==> src/rtl/ldm_stm_sequencer.sv <==
// LDM/STM block-transfer sequencer: walks a 16-bit register list lowest-first,
// issues one word access per listed register, then optionally writes back the base.
module ldm_stm_sequencer (
  input  logic        clock,
  input  logic        reset,
  input  logic        start,
  input  logic        is_load,
  input  logic [1:0]  mode,
  input  logic        writeback,
  input  logic [3:0]  base_reg,
  input  logic [31:0] base_addr,
  input  logic [15:0] reg_list,
  output logic        mem_req,
  output logic        mem_we,
  output logic [31:0] mem_addr,
  output logic [31:0] mem_wdata,
  input  logic        mem_ack,
  input  logic [31:0] mem_rdata,
  output logic [3:0]  rf_read_num,
  input  logic [31:0] rf_read_data,
  output logic [3:0]  rf_write_reg,
  output logic [31:0] rf_write_data,
  output logic        rf_regwrite,
  output logic        busy,
  output logic        done,
  output logic [2:0]  dbg_state
);

  // Memory handshake: an access is in flight while mem_req=1 and completes in
  // the cycle mem_ack=1; address, direction and store data hold until then.
  typedef enum logic [2:0] {S_IDLE, S_XFER, S_DRAIN, S_WB, S_FIN} state_t;

  state_t      state_q, state_d;
  logic        is_load_q, is_load_d;
  logic        writeback_q, writeback_d;
  logic [3:0]  base_reg_q, base_reg_d;
  logic        base_in_list_q, base_in_list_d;
  logic [15:0] list_q, list_d;
  logic [31:0] addr_q, addr_d;
  logic [31:0] final_base_q, final_base_d;
  logic        pend_we_q, pend_we_d;
  logic [3:0]  pend_reg_q, pend_reg_d;
  logic [31:0] pend_data_q, pend_data_d;

  logic [4:0]  pop_cnt;
  logic [31:0] four_n;
  logic [31:0] start_addr;
  logic [3:0]  cur_reg;

  always_comb begin
    pop_cnt = '0;
    for (int i = 0; i < 16; i++) pop_cnt = pop_cnt + 5'(reg_list[i]);
    four_n = {25'd0, pop_cnt, 2'b00};
    case (mode)
      2'b00:   start_addr = base_addr;
      2'b01:   start_addr = base_addr + 32'd4;
      2'b10:   start_addr = base_addr - four_n + 32'd4;
      default: start_addr = base_addr - four_n;
    endcase
  end

  // Scanning downward leaves the lowest set bit as the final assignment.
  always_comb begin
    cur_reg = '0;
    for (int i = 15; i >= 0; i--) begin
      if (list_q[i]) cur_reg = i[3:0];
    end
  end

  always_comb begin
    state_d        = state_q;
    is_load_d      = is_load_q;
    writeback_d    = writeback_q;
    base_reg_d     = base_reg_q;
    base_in_list_d = base_in_list_q;
    list_d         = list_q;
    addr_d         = addr_q;
    final_base_d   = final_base_q;
    pend_we_d      = 1'b0;
    pend_reg_d     = pend_reg_q;
    pend_data_d    = pend_data_q;
    mem_req        = 1'b0;
    mem_we         = 1'b0;
    mem_addr       = '0;
    mem_wdata      = '0;
    rf_read_num    = '0;
    rf_write_reg   = '0;
    rf_write_data  = '0;
    rf_regwrite    = 1'b0;
    done           = 1'b0;

    // A load acked last cycle retires now; it only ever lands in XFER or DRAIN.
    if (pend_we_q) begin
      rf_regwrite   = 1'b1;
      rf_write_reg  = pend_reg_q;
      rf_write_data = pend_data_q;
    end

    case (state_q)
      S_IDLE: begin
        if (start) begin
          is_load_d      = is_load;
          writeback_d    = writeback;
          base_reg_d     = base_reg;
          base_in_list_d = reg_list[base_reg];
          list_d         = reg_list;
          addr_d         = start_addr;
          final_base_d   = mode[1] ? (base_addr - four_n) : (base_addr + four_n);
          state_d        = (reg_list == 16'd0) ? S_FIN : S_XFER;
        end
      end
      S_XFER: begin
        mem_req  = 1'b1;
        mem_we   = !is_load_q;
        mem_addr = addr_q;
        if (!is_load_q) begin
          rf_read_num = cur_reg;
          mem_wdata   = rf_read_data;
        end
        if (mem_ack) begin
          list_d = list_q & (list_q - 16'd1);
          addr_d = addr_q + 32'd4;
          if (is_load_q) begin
            pend_we_d   = 1'b1;
            pend_reg_d  = cur_reg;
            pend_data_d = mem_rdata;
          end
          if (list_d == 16'd0) state_d = S_DRAIN;
        end
      end
      S_DRAIN: state_d = S_WB;
      S_WB: begin
        if (writeback_q && !(is_load_q && base_in_list_q)) begin
          rf_regwrite   = 1'b1;
          rf_write_reg  = base_reg_q;
          rf_write_data = final_base_q;
        end
        state_d = S_FIN;
      end
      S_FIN: begin
        done    = 1'b1;
        state_d = S_IDLE;
      end
      default: state_d = S_IDLE;
    endcase
  end

  always_ff @(posedge clock or posedge reset) begin
    if (reset) begin
      state_q        <= S_IDLE;
      is_load_q      <= 1'b0;
      writeback_q    <= 1'b0;
      base_reg_q     <= '0;
      base_in_list_q <= 1'b0;
      list_q         <= '0;
      addr_q         <= '0;
      final_base_q   <= '0;
      pend_we_q      <= 1'b0;
      pend_reg_q     <= '0;
      pend_data_q    <= '0;
    end else begin
      state_q        <= state_d;
      is_load_q      <= is_load_d;
      writeback_q    <= writeback_d;
      base_reg_q     <= base_reg_d;
      base_in_list_q <= base_in_list_d;
      list_q         <= list_d;
      addr_q         <= addr_d;
      final_base_q   <= final_base_d;
      pend_we_q      <= pend_we_d;
      pend_reg_q     <= pend_reg_d;
      pend_data_q    <= pend_data_d;
    end
  end

  assign busy      = (state_q != S_IDLE);
  assign dbg_state = state_q;

endmodule

==> config.mk <==
export PLATFORM = asap7
export DESIGN_NAME = ldm_stm_sequencer
export DESIGN_NICKNAME = d
export VERILOG_FILES = /design/src/rtl/ldm_stm_sequencer.sv
export SDC_FILE = /design/constraint.sdc
export NUM_CORES = 1
export LEC_CHECK = 0
export CAP_MARGIN = 20
export CORE_ASPECT_RATIO = 0.8
export CORE_MARGIN = 0.5
export CORE_UTILIZATION = 65
export CORNER = TC
export CTS_CLUSTER_SIZE = 12
export DETAILED_ROUTE_END_ITERATION = 16
export DONT_BUFFER_PORTS = 1
export PLACE_DENSITY = 0.84
export SLEW_MARGIN = 30
export SYNTH_ARGS = -nofsm -noshare
export SYNTH_HDL_FRONTEND = slang
export SYNTH_SLANG_ARGS = --single-unit
==> constraint.sdc <==
# times in ps, capacitances in fF
create_clock -name clock -period 3470 [get_ports clock]
set_input_delay 520.5 -clock clock [delete_from_list [all_inputs] [get_ports clock]]
set_output_delay 520.5 -clock clock [all_outputs]
set_load 2 [all_outputs]
==> flow_summary.yaml, run 1 <==
run_status:
  status: "complete, no violations"
worst_setup_path:
  worstPathCellList: "FAx1, FAx1, INVx1, FAx1, INVx1, FAx1, AND2x4, FAx1, INVx1, FAx1, INVx1, FAx1, AND2x2, OR4x1, AO32x1, AO221x1, AND2x4, OR5x1, AOI211x1, AND4x1, AND3x1, XNOR2x2, AO21x1, OA211x2"
  cp-endpoint: "addr_q[29]$_DFFE_PP0P_"
  cp-start-kind: "primary input"
  critPathBufInv: 4
  path_delay_family: "adder cells"
  cp.arrival_ps: 1665
  worstSetupStartpoint: "reg_list[1]"
  crit_cells: 24
  worst-path-max-fanout: 13
  crit_slowest_cell: "FAx1"
  crit_top_cell: "FAx1"
  path_class: "primary input to register"
  required_ps: 3543
  r2r-end: "addr_q[31]$_DFFE_PP0P_"
  reg2reg_from: "addr_q[3]$_DFFE_PP0P_"
  endpoint_kind: "register"
  rrSetupSlack_ps: 2888
  reg2regPathDepth: 11
  slowest_delay_ps: 102
clock_tree:
  clk_pin_slew_ps: 15
  root_buffer: "BUFx4"
  cts_hold_buf: 0
  cts_max_level: 4
  clock_latency_ps: 87
  cts_buffer_depth: 2
  cts_tree: "built"
  postCtsSetupBuffers: 0
  cts-resized-gates: 0
  cts_buffers: 17
  clock_sinks: 127
synth:
  synth_area_leader_cell: "DFFASRHQNx1"
  ys_seq_area_frac: 0.279
  synth-seq-cells: 127
  synth.distinct_cells: 44
  synth_top_area_frac: 0.279
  synthCells: 1386
  synthTopCellsByCount: "AO21x1 (142), DFFASRHQNx1 (127), BUFx2 (111), INVx1 (97), NAND2x1 (97)"
  avgSynthCellArea_um2: 0.124
  synthFlopType: "DFFASRHQNx1"
  syn-cell-area_um2: 172
  async_flop_share: 1.00
  synth.most_common_cell: "AO21x1"
  ys.warnings.count: 1
  synth_area_leaders: "DFFASRHQNx1 (28%), AO21x1 (7.2%), OA21x2 (5.3%)"
floorplanning:
  start_util: 0.664
  fp.dieH_um: 15.6
  placementRows: 53
  coreArea_um2: 260
  die-area_um2: 299
  die_x_um: 19.2
  pin_count: 236
routing:
  via_count: 13800
  drtIter0Drc: 406
  drc: 0
  dr_wl_m3_mm: 2.00
  routed_via_density: 8.89
  antenna_left: 0
  routed.top_layer: "M7"
  dr_wl_m4_um: 595
  detail_route.first_pass.iterations: 4
  routed_wl_mm: 4.01
  wl_per_cell_um: 2.59
  drt-m2-wl_mm: 1.20
cells_and_area:
  diodes: 0
  area_delta_synth_final_pct: 5.08
  final_area_um2: 181
  drive_gt1_frac: 0.246
  final_cells: 1549
  fill_cells: 1422
  layout.nets: 1570
min_path:
  min_from: "pend_reg_q[3]$_DFFE_PP0P_"
  hold_path_class: "register to register"
sta:
  max_clock_freq_mhz: 628
  holdWs_ps: 58.1
  relSlewSlack: 0.319
  finalHoldViolations: 0
  min_period_ps: 1592
  rsz0062_at_grt: "false"
  tightest_slew_ps: 218
  setup_viol: 0
  clock_skew_ps: 6.00
  drv_slew: 0
  final.setup.tns_ps: 0
  worst_slack_ps: 1878
  timing.final.crit_share: 0.459
power:
  peakVddDrop_uv: 727
  power_density_nw_per_um2: 1950
  cellLeakagePower_uw: 0.131
placed_design:
  placed_cell_area_um2: 173
  placed_cells: 1509
  pre_cts_slack_ps: 1806
  port_buffers: 0
  dp_hpwl_mm: 2.86
  place_congestion: 0.642
global_routing:
  overflow: 0
  track_usage: 0.158
  grt_pass1_wl_mm: 6.15
  grt_max_degree: 128
  grt_pass1_vias: 12200
flow_run:
  maxCapViolations: 0
[kinds of logic after synthesis]
kind of cell / share of synthesized area
compound gates: 0.276
xor+xnor: 0.0774
fa+ha+maj: 0.0227
buf+inv: 0.0773
flops: 0.279
other cells: 0.000254
simple gates: 0.267
[registers in the layout, indices dropped and copies added (netlist names)]
signal          count
pend_data_q        32
final_base_q       32
dbg_state           3
addr_q             32
list_q             16
base_reg_q          4
base_in_list_q      1
pend_we_q           1
pend_reg_q          4
writeback_q         1
is_load_q           1
[how the worst min path moves through the flow]
stage               slack (ps)  cells past startpoint                   endpoint
floorplan                   56                      1  pend_reg_q[3]$_DFFE_PP0P_
global placement            57                      1  pend_reg_q[3]$_DFFE_PP0P_
detailed placement          58                      1  pend_reg_q[3]$_DFFE_PP0P_
CTS                         58                      1  pend_reg_q[3]$_DFFE_PP0P_
global route                59                      1  pend_reg_q[3]$_DFFE_PP0P_
finish                      58                      1  pend_reg_q[3]$_DFFE_PP0P_
[power by group]
group | switching (µW) | leakage, µW | internal [µW] | total, µW
registers | 24.2 | 0.0226 | 74.7 | 98.9
logic | 113 | 0.100 | 93.9 | 207
clock network | 20.0 | 0.00757 | 27.4 | 47.4
[stage by stage]
stage | power [µW] | util
detailed placement | 300 | 0.667
finish | 353 | 0.698
global placement | 297 | 0.666
global route | 364 | 0.698
floorplan | 287 | -
CTS | 347 | 0.688
[routing by layer]
layer	global-route usage	vias to the layer above
M4	0.0474	267
M7	0	-
M6	0	2
M1	-	4824
M5	0.0473	9
M2	0.354	7356
M3	0.325	1320
[layout by cell type, fill, tap and decap left out, drive strengths merged, types with 49 or more instances in the layout]
| master | instances |
|---|---|
| DFFASRHQN | 127 |
| AO21 | 143 |
| INV | 106 |
| AND3 | 86 |
| NOR2 | 74 |
| NAND2 | 97 |
| TIEHI | 127 |
| OR3 | 84 |
| OA21 | 89 |
| AND2 | 52 |
| OAI21 | 62 |
| XNOR2 | 49 |
[final cells by class]
| cell class | count | area [µm²] | area share |
|---|---|---|---|
| repair buffers | 20 | 3.91 | 0.0216 |
| well taps | 106 | 3.09 | 0.0171 |
| clock buffers | 23 | 4.40 | 0.0243 |
| flip-flops and latches | 127 | 48.1 | 0.266 |
| tie cells | 127 | 5.55 | 0.0307 |
| inverters | 97 | 4.30 | 0.0237 |
| multi-input cells | 1040 | 111 | 0.612 |
| clock inverters | 9 | 0.875 | 0.00483 |
Note: power is estimated with default switching activity, not from simulation.
==> inputs of run 2 (changes only) <==
--- a/config.mk
+++ b/config.mk
@@ -8,12 +8,12 @@
 export CAP_MARGIN = 20
 export CORE_ASPECT_RATIO = 0.8
 export CORE_MARGIN = 0.5
-export CORE_UTILIZATION = 65
+export CORE_UTILIZATION = 59
 export CORNER = TC
 export CTS_CLUSTER_SIZE = 12
 export DETAILED_ROUTE_END_ITERATION = 16
 export DONT_BUFFER_PORTS = 1
-export PLACE_DENSITY = 0.84
+export PLACE_DENSITY = 0.8
 export SLEW_MARGIN = 30
 export SYNTH_ARGS = -nofsm -noshare
 export SYNTH_HDL_FRONTEND = slang
==> constraint.sdc (replaced) <==
# times in ps, capacitances in fF
create_clock -name clock -period 1290 [get_ports clock]
set_input_delay 193.5 -clock clock [delete_from_list [all_inputs] [get_ports clock]]
set_output_delay 193.5 -clock clock [all_outputs]
set_load 2 [all_outputs]
==> run 2 against run 1 <==
Compared with the run above: clock power rose to 2.6 times the previous value; global-route usage down 1.1 points; via count down 0.85%; flip-flop and latch count unchanged; die area up 9.6%; clock-buffer cell count up 2; register-to-register slack worse by 2200 ps; sequential share of layout area up 0.14 points; first-iteration DRC count up 19%; critical endpoint is now final_base_q[31]$_DFFE_PP0P_; highest routed layer unchanged.
==> flow_summary.yaml, run 2 (synthesis gave the netlist of run 1 again) <==
worst_setup_path:
  crit_cells: 27
  reg2reg_from: "dbg_state[1]$_DFFE_PP0P_"
  crit_top_cell: "FAx1"
  reg2regPathDepth: 8
  worst-path-max-fanout: 6
  crit_slowest_cell: "FAx1"
  required_ps: 1363
  path_delay_family: "adder cells"
  rrSetupSlack_ps: 643
  critPathBufInv: 6
  worstSetupStartpoint: "reg_list[1]"
  cp-start-kind: "primary input"
  slowest_delay_ps: 101
  cp.arrival_ps: 1273
  path_class: "primary input to register"
  cp-endpoint: "final_base_q[31]$_DFFE_PP0P_"
  r2r-end: "pend_data_q[20]$_DFFE_PP0P_"
  endpoint_kind: "register"
cells_and_area:
  final_cells: 1557
  diodes: 0
  layout.nets: 1572
  fill_cells: 1523
  final_area_um2: 180
  multiInputGateArea_um2: 111
  area_delta_synth_final_pct: 4.52
  reg.largest.list: "addr_q (32), final_base_q (32), pend_data_q (32)"
  seqCellArea_um2: 48.1
  drive_gt1_frac: 0.247
  layout_commonest_cell: "AO21x1"
  final_cell_mix: "AO21x1 (142), DFFASRHQNx1 (127), TIEHIx1 (127), NAND2x1 (97), INVx1 (95)"
floorplanning:
  start_util: 0.598
  fp.dieH_um: 16.3
  die-area_um2: 328
  die_x_um: 20.1
  coreArea_um2: 288
  pin_count: 236
  placementRows: 56
global_routing:
  grt_pass1_vias: 12200
  overflow: 0
  track_usage: 0.147
  grt_pass1_wl_mm: 6.20
  grt_max_degree: 68
sta:
  drv_slew: 0
  min_period_ps: 1201
  worst_slack_ps: 89.4
  max_clock_freq_mhz: 833
  setup_viol: 0
  final.setup.tns_ps: 0
  tightest_slew_ps: 251
  finalHoldViolations: 0
  holdWs_ps: 57.5
  rsz0062_at_grt: "false"
  relSlewSlack: 0.214
  clock_skew_ps: 5.58
  timing.final.crit_share: 0.931
placed_design:
  port_buffers: 0
  placed_cell_area_um2: 174
  pre_cts_slack_ps: 12.3
  place_congestion: 0.624
  dp_hpwl_mm: 2.96
  placed_cells: 1521
power:
  switchingPower_uw: 419
  power_density_nw_per_um2: 5230
  switching_share: 0.445
  clock_power_share: 0.132
  pwr-share-seq: 0.283
  pwr-share-comb: 0.585
  p_int_uw: 523
  peakVddDrop_uv: 1890
  cellLeakagePower_uw: 0.129
clock_tree:
  clock_sinks: 127
  clk_pin_slew_ps: 14
  cts_buffer_depth: 2
  clock_latency_ps: 86
  cts_tree: "built"
  cts_buffers: 17
  cts-resized-gates: 0
  cts_max_level: 4
  cts_hold_buf: 0
  postCtsSetupBuffers: 0
  root_buffer: "BUFx4"
routing:
  drt-m2-wl_mm: 1.27
  routed.top_layer: "M7"
  drc: 0
  routed_via_density: 8.77
  drtIter0Drc: 482
  via_count: 13700
  detail_route.first_pass.iterations: 6
  dr_wl_m3_mm: 2.00
  antenna_left: 0
  wl_per_cell_um: 2.62
  dr_wl_m4_um: 597
  routed_wl_mm: 4.08
min_path:
  hold_path_class: "register to register"
run_status:
  status: "complete, no violations"
flow_run:
  maxCapViolations: 0
-- run 2: cell count changes in the layout (fill, tap and decap cells not counted), sizes merged --
cell | previous run | this run
BUF | 43 | 47
INV | 106 | 104
-- run 2: worst reg2reg max path: stages (launching register included) --
cell,delay (ps)
DFFASRHQNx1,68
INVx1,40
OR3x1,27
BUFx3,67
INVx3,109
NAND2x1,74
OR2x2,69
BUFx3,99
OA21x2,75
-- run 2: final cells by class --
type,instances,area share
clock buffer,25,0.0252
clock inverter,7,0.00324
inverter,97,0.0239
multi-input combinational,1040,0.615
sequential,127,0.267
tap,112,0.0181
tie,127,0.0308
timing repair buffer,22,0.0162
-- run 2: power by group through the flow --
stage          clock (µW)  sequential, µW  combinational, µW
2_1_floorplan           0             250                521
3_3_place_gp            0             268                535
3_5_place_dp            0             269                541
4_1_cts               125             266                544
5_1_grt               129             271                574
6_report              124             267                551
-- run 2: worst min path at each step --
stage | start | endpoint | slack, ps | depth (start not counted)
after global placement | pend_reg_q[3]$_DFFE_PP0P_ | pend_reg_q[3]$_DFFE_PP0P_ | 57 | 1
final | pend_reg_q[3]$_DFFE_PP0P_ | pend_reg_q[3]$_DFFE_PP0P_ | 57 | 1
after detailed placement | pend_reg_q[3]$_DFFE_PP0P_ | pend_reg_q[3]$_DFFE_PP0P_ | 58 | 1
after global routing | pend_reg_q[3]$_DFFE_PP0P_ | pend_reg_q[3]$_DFFE_PP0P_ | 59 | 1
after floorplan | pend_reg_q[3]$_DFFE_PP0P_ | pend_reg_q[3]$_DFFE_PP0P_ | 56 | 1
after CTS | pend_reg_q[3]$_DFFE_PP0P_ | pend_reg_q[3]$_DFFE_PP0P_ | 58 | 1
-- run 2: per-layer routing --
layer	vias up	GRT usage
M6	2	0
M5	2	0.0433
M7	-	0.00157
M1	4828	-
M2	7308	0.330
M3	1268	0.298
M4	253	0.0482
-- run 2: per-stage QoR --
step,power [µW],util
final,943,0.625
after global routing,974,0.625
after CTS,935,0.621
after detailed placement,810,0.604
after global placement,803,0.603
after floorplan,772,-
==> inputs of run 3 (changes only) <==
--- a/config.mk
+++ b/config.mk
@@ -5,15 +5,16 @@
 export SDC_FILE = /design/constraint.sdc
 export NUM_CORES = 1
 export LEC_CHECK = 0
+export ABC_CLOCK_PERIOD_IN_PS = 1339
 export CAP_MARGIN = 20
 export CORE_ASPECT_RATIO = 0.8
 export CORE_MARGIN = 0.5
-export CORE_UTILIZATION = 59
+export CORE_UTILIZATION = 65
 export CORNER = TC
 export CTS_CLUSTER_SIZE = 12
 export DETAILED_ROUTE_END_ITERATION = 16
 export DONT_BUFFER_PORTS = 1
-export PLACE_DENSITY = 0.8
+export PLACE_DENSITY = 0.84
 export SLEW_MARGIN = 30
 export SYNTH_ARGS = -nofsm -noshare
 export SYNTH_HDL_FRONTEND = slang
==> constraint.sdc (replaced) <==
# times in ps, capacitances in fF
create_clock -name clock -period 1339 [get_ports clock]
set_input_delay 200.85 -clock clock [delete_from_list [all_inputs] [get_ports clock]]
set_output_delay 200.85 -clock clock [all_outputs]
set_load 2 [all_outputs]
==> run 3 against run 2 <==
Compared with the run above: register-to-register slack improved by 110 ps; sequential share of layout area decreased by 0.27 points; global-route usage increased by 1.4 points; hold slack improved by 0.37 ps; via count increased by 1.6%; non-clock buffer count increased by 3; wire length decreased by 0.32%.
==> flow_summary.yaml, run 3 (synthesis gave the netlist of run 1 again) <==
run_status:
  status: "complete, no violations"
sta:
  max_clock_freq_mhz: 803
  min_period_ps: 1246
  setup_viol: 0
  rsz0062_at_grt: "false"
  holdWs_ps: 57.8
  finalHoldViolations: 0
  final.setup.tns_ps: 0
  worst_slack_ps: 93.1
  clock_skew_ps: 6.45
  timing.final.crit_share: 0.930
  tightest_slew_ps: 210
  drv_slew: 0
  relSlewSlack: 0.344
worst_setup_path:
  cp.arrival_ps: 1319
  crit_cells: 23
  critPathBufInv: 5
  cp-start-kind: "primary input"
  reg2regPathDepth: 11
  crit_slowest_cell: "FAx1"
  required_ps: 1412
  slowest_delay_ps: 100
  reg2reg_from: "addr_q[3]$_DFFE_PP0P_"
  worstPathCellList: "FAx1, FAx1, INVx1, FAx1, INVx1, FAx1, AND2x4, FAx1, INVx1, FAx1, INVx1, FAx1, FAx1, INVx1, AND4x1, OA222x2, OA31x2, AND4x1, AND4x1, AND3x1, XNOR2x2, AO21x1, OA211x2"
  path_delay_family: "adder cells"
  crit_top_cell: "FAx1"
  worstSetupStartpoint: "reg_list[1]"
  path_class: "primary input to register"
  endpoint_kind: "register"
  worst-path-max-fanout: 14
clock_tree:
  cts_hold_buf: 0
  clock_sinks: 127
  cts_tree: "built"
  cts-resized-gates: 0
  postCtsSetupBuffers: 0
  cts_buffers: 17
  root_buffer: "BUFx4"
  cts_buffer_depth: 2
  clk_pin_slew_ps: 15
  cts_max_level: 4
  clock_latency_ps: 87
routing:
  routed_wl_mm: 4.06
  antenna_left: 0
  drc: 0
  via_count: 13900
  drtIter0Drc: 487
  detail_route.first_pass.iterations: 4
  drt-m2-wl_mm: 1.21
  dr_wl_m4_um: 636
  wl_per_cell_um: 2.62
  dr_wl_m3_mm: 2.00
  routed_via_density: 8.93
cells_and_area:
  area_delta_synth_final_pct: 5.60
  layout_commonest_cell: "AO21x1"
  diodes: 0
  drive_gt1_frac: 0.249
  seqCellArea_um2: 48.1
  fill_cells: 1360
  final_cells: 1554
  final_cell_mix: "AO21x1 (142), DFFASRHQNx1 (127), TIEHIx1 (127), NAND2x1 (97), INVx1 (95)"
  multiInputGateArea_um2: 111
  layout.nets: 1575
  reg.largest.list: "addr_q (32), final_base_q (32), pend_data_q (32)"
min_path:
  hold_path_class: "register to register"
  min_from: "pend_reg_q[3]$_DFFE_PP0P_"
  min_path_cells: 1
power:
  power_density_nw_per_um2: 5010
  cellLeakagePower_uw: 0.132
  peakVddDrop_uv: 1710
placed_design:
  place_congestion: 0.643
  pre_cts_slack_ps: 23.2
  placed_cells: 1510
  dp_hpwl_mm: 2.90
  port_buffers: 0
global_routing:
  overflow: 0
  track_usage: 0.160
  grt_pass1_vias: 12300
  grt_pass1_wl_mm: 6.20
  grt_max_degree: 87
floorplanning:
  placementRows: 53
  die_x_um: 19.2
  start_util: 0.664
  pin_count: 236
  coreArea_um2: 260
  fp.dieH_um: 15.6
  die-area_um2: 299
flow_run:
  maxCapViolations: 0
run 3: final cells by class:
| cell class | instances | share of cell area |
|---|---|---|
| tie | 127 | 0.0305 |
| tap | 106 | 0.0170 |
| sequential | 127 | 0.264 |
| multi-input combinational | 1040 | 0.609 |
| clock buffer | 18 | 0.0195 |
| timing repair buffer | 25 | 0.0274 |
| clock inverter | 14 | 0.00849 |
| inverter | 97 | 0.0236 |
run 3: stage by stage:
step                power, µW   util  instance area [µm²]
floorplan                 743      -                  178
global placement          769  0.666                  173
detailed placement        777  0.667                  173
CTS                       892  0.687                  178
global route              941  0.701                  182
finish                    913  0.701                  182
run 3: power by group:
part,internal (µW),switching [µW]
sequential,194,63.2
clock,60.3,54.4
combinational,247,294
total,501,412
run 3: worst reg2reg max path, stage by stage, from the launching register on:
cell	delay, ps
DFFASRHQNx1	79
OR3x1	57
OR5x1	61
OR3x1	47
OR4x1	57
OR3x1	45
OR4x1	53
OR3x1	43
OR3x1	47
OR4x1	45
NAND2x1	13
AO21x2	17
run 3: layer usage:
metal  GRT usage  vias up  share of wire
M7             0        -              0
M6             0        0              0
M5        0.0526        2          0.053
M4        0.0516      262           0.16
M3         0.327     1356           0.49
M2         0.356     7427           0.30
M1             -     4834              -
run 3: final timing paths:
path / end / slack [ps]
worst min-delay path: pend_reg_q[3]$_DFFE_PP0P_ / 58
worst max register to register: addr_q[31]$_DFFE_PP0P_ / 755
worst max-delay path: addr_q[29]$_DFFE_PP0P_ / 93
max in group asynchronous: addr_q[31]$_DFFE_PP0P_ / 1090
worst min register to register: pend_reg_q[3]$_DFFE_PP0P_ / 58
min in group asynchronous: pend_data_q[0]$_DFFE_PP0P_ / 95
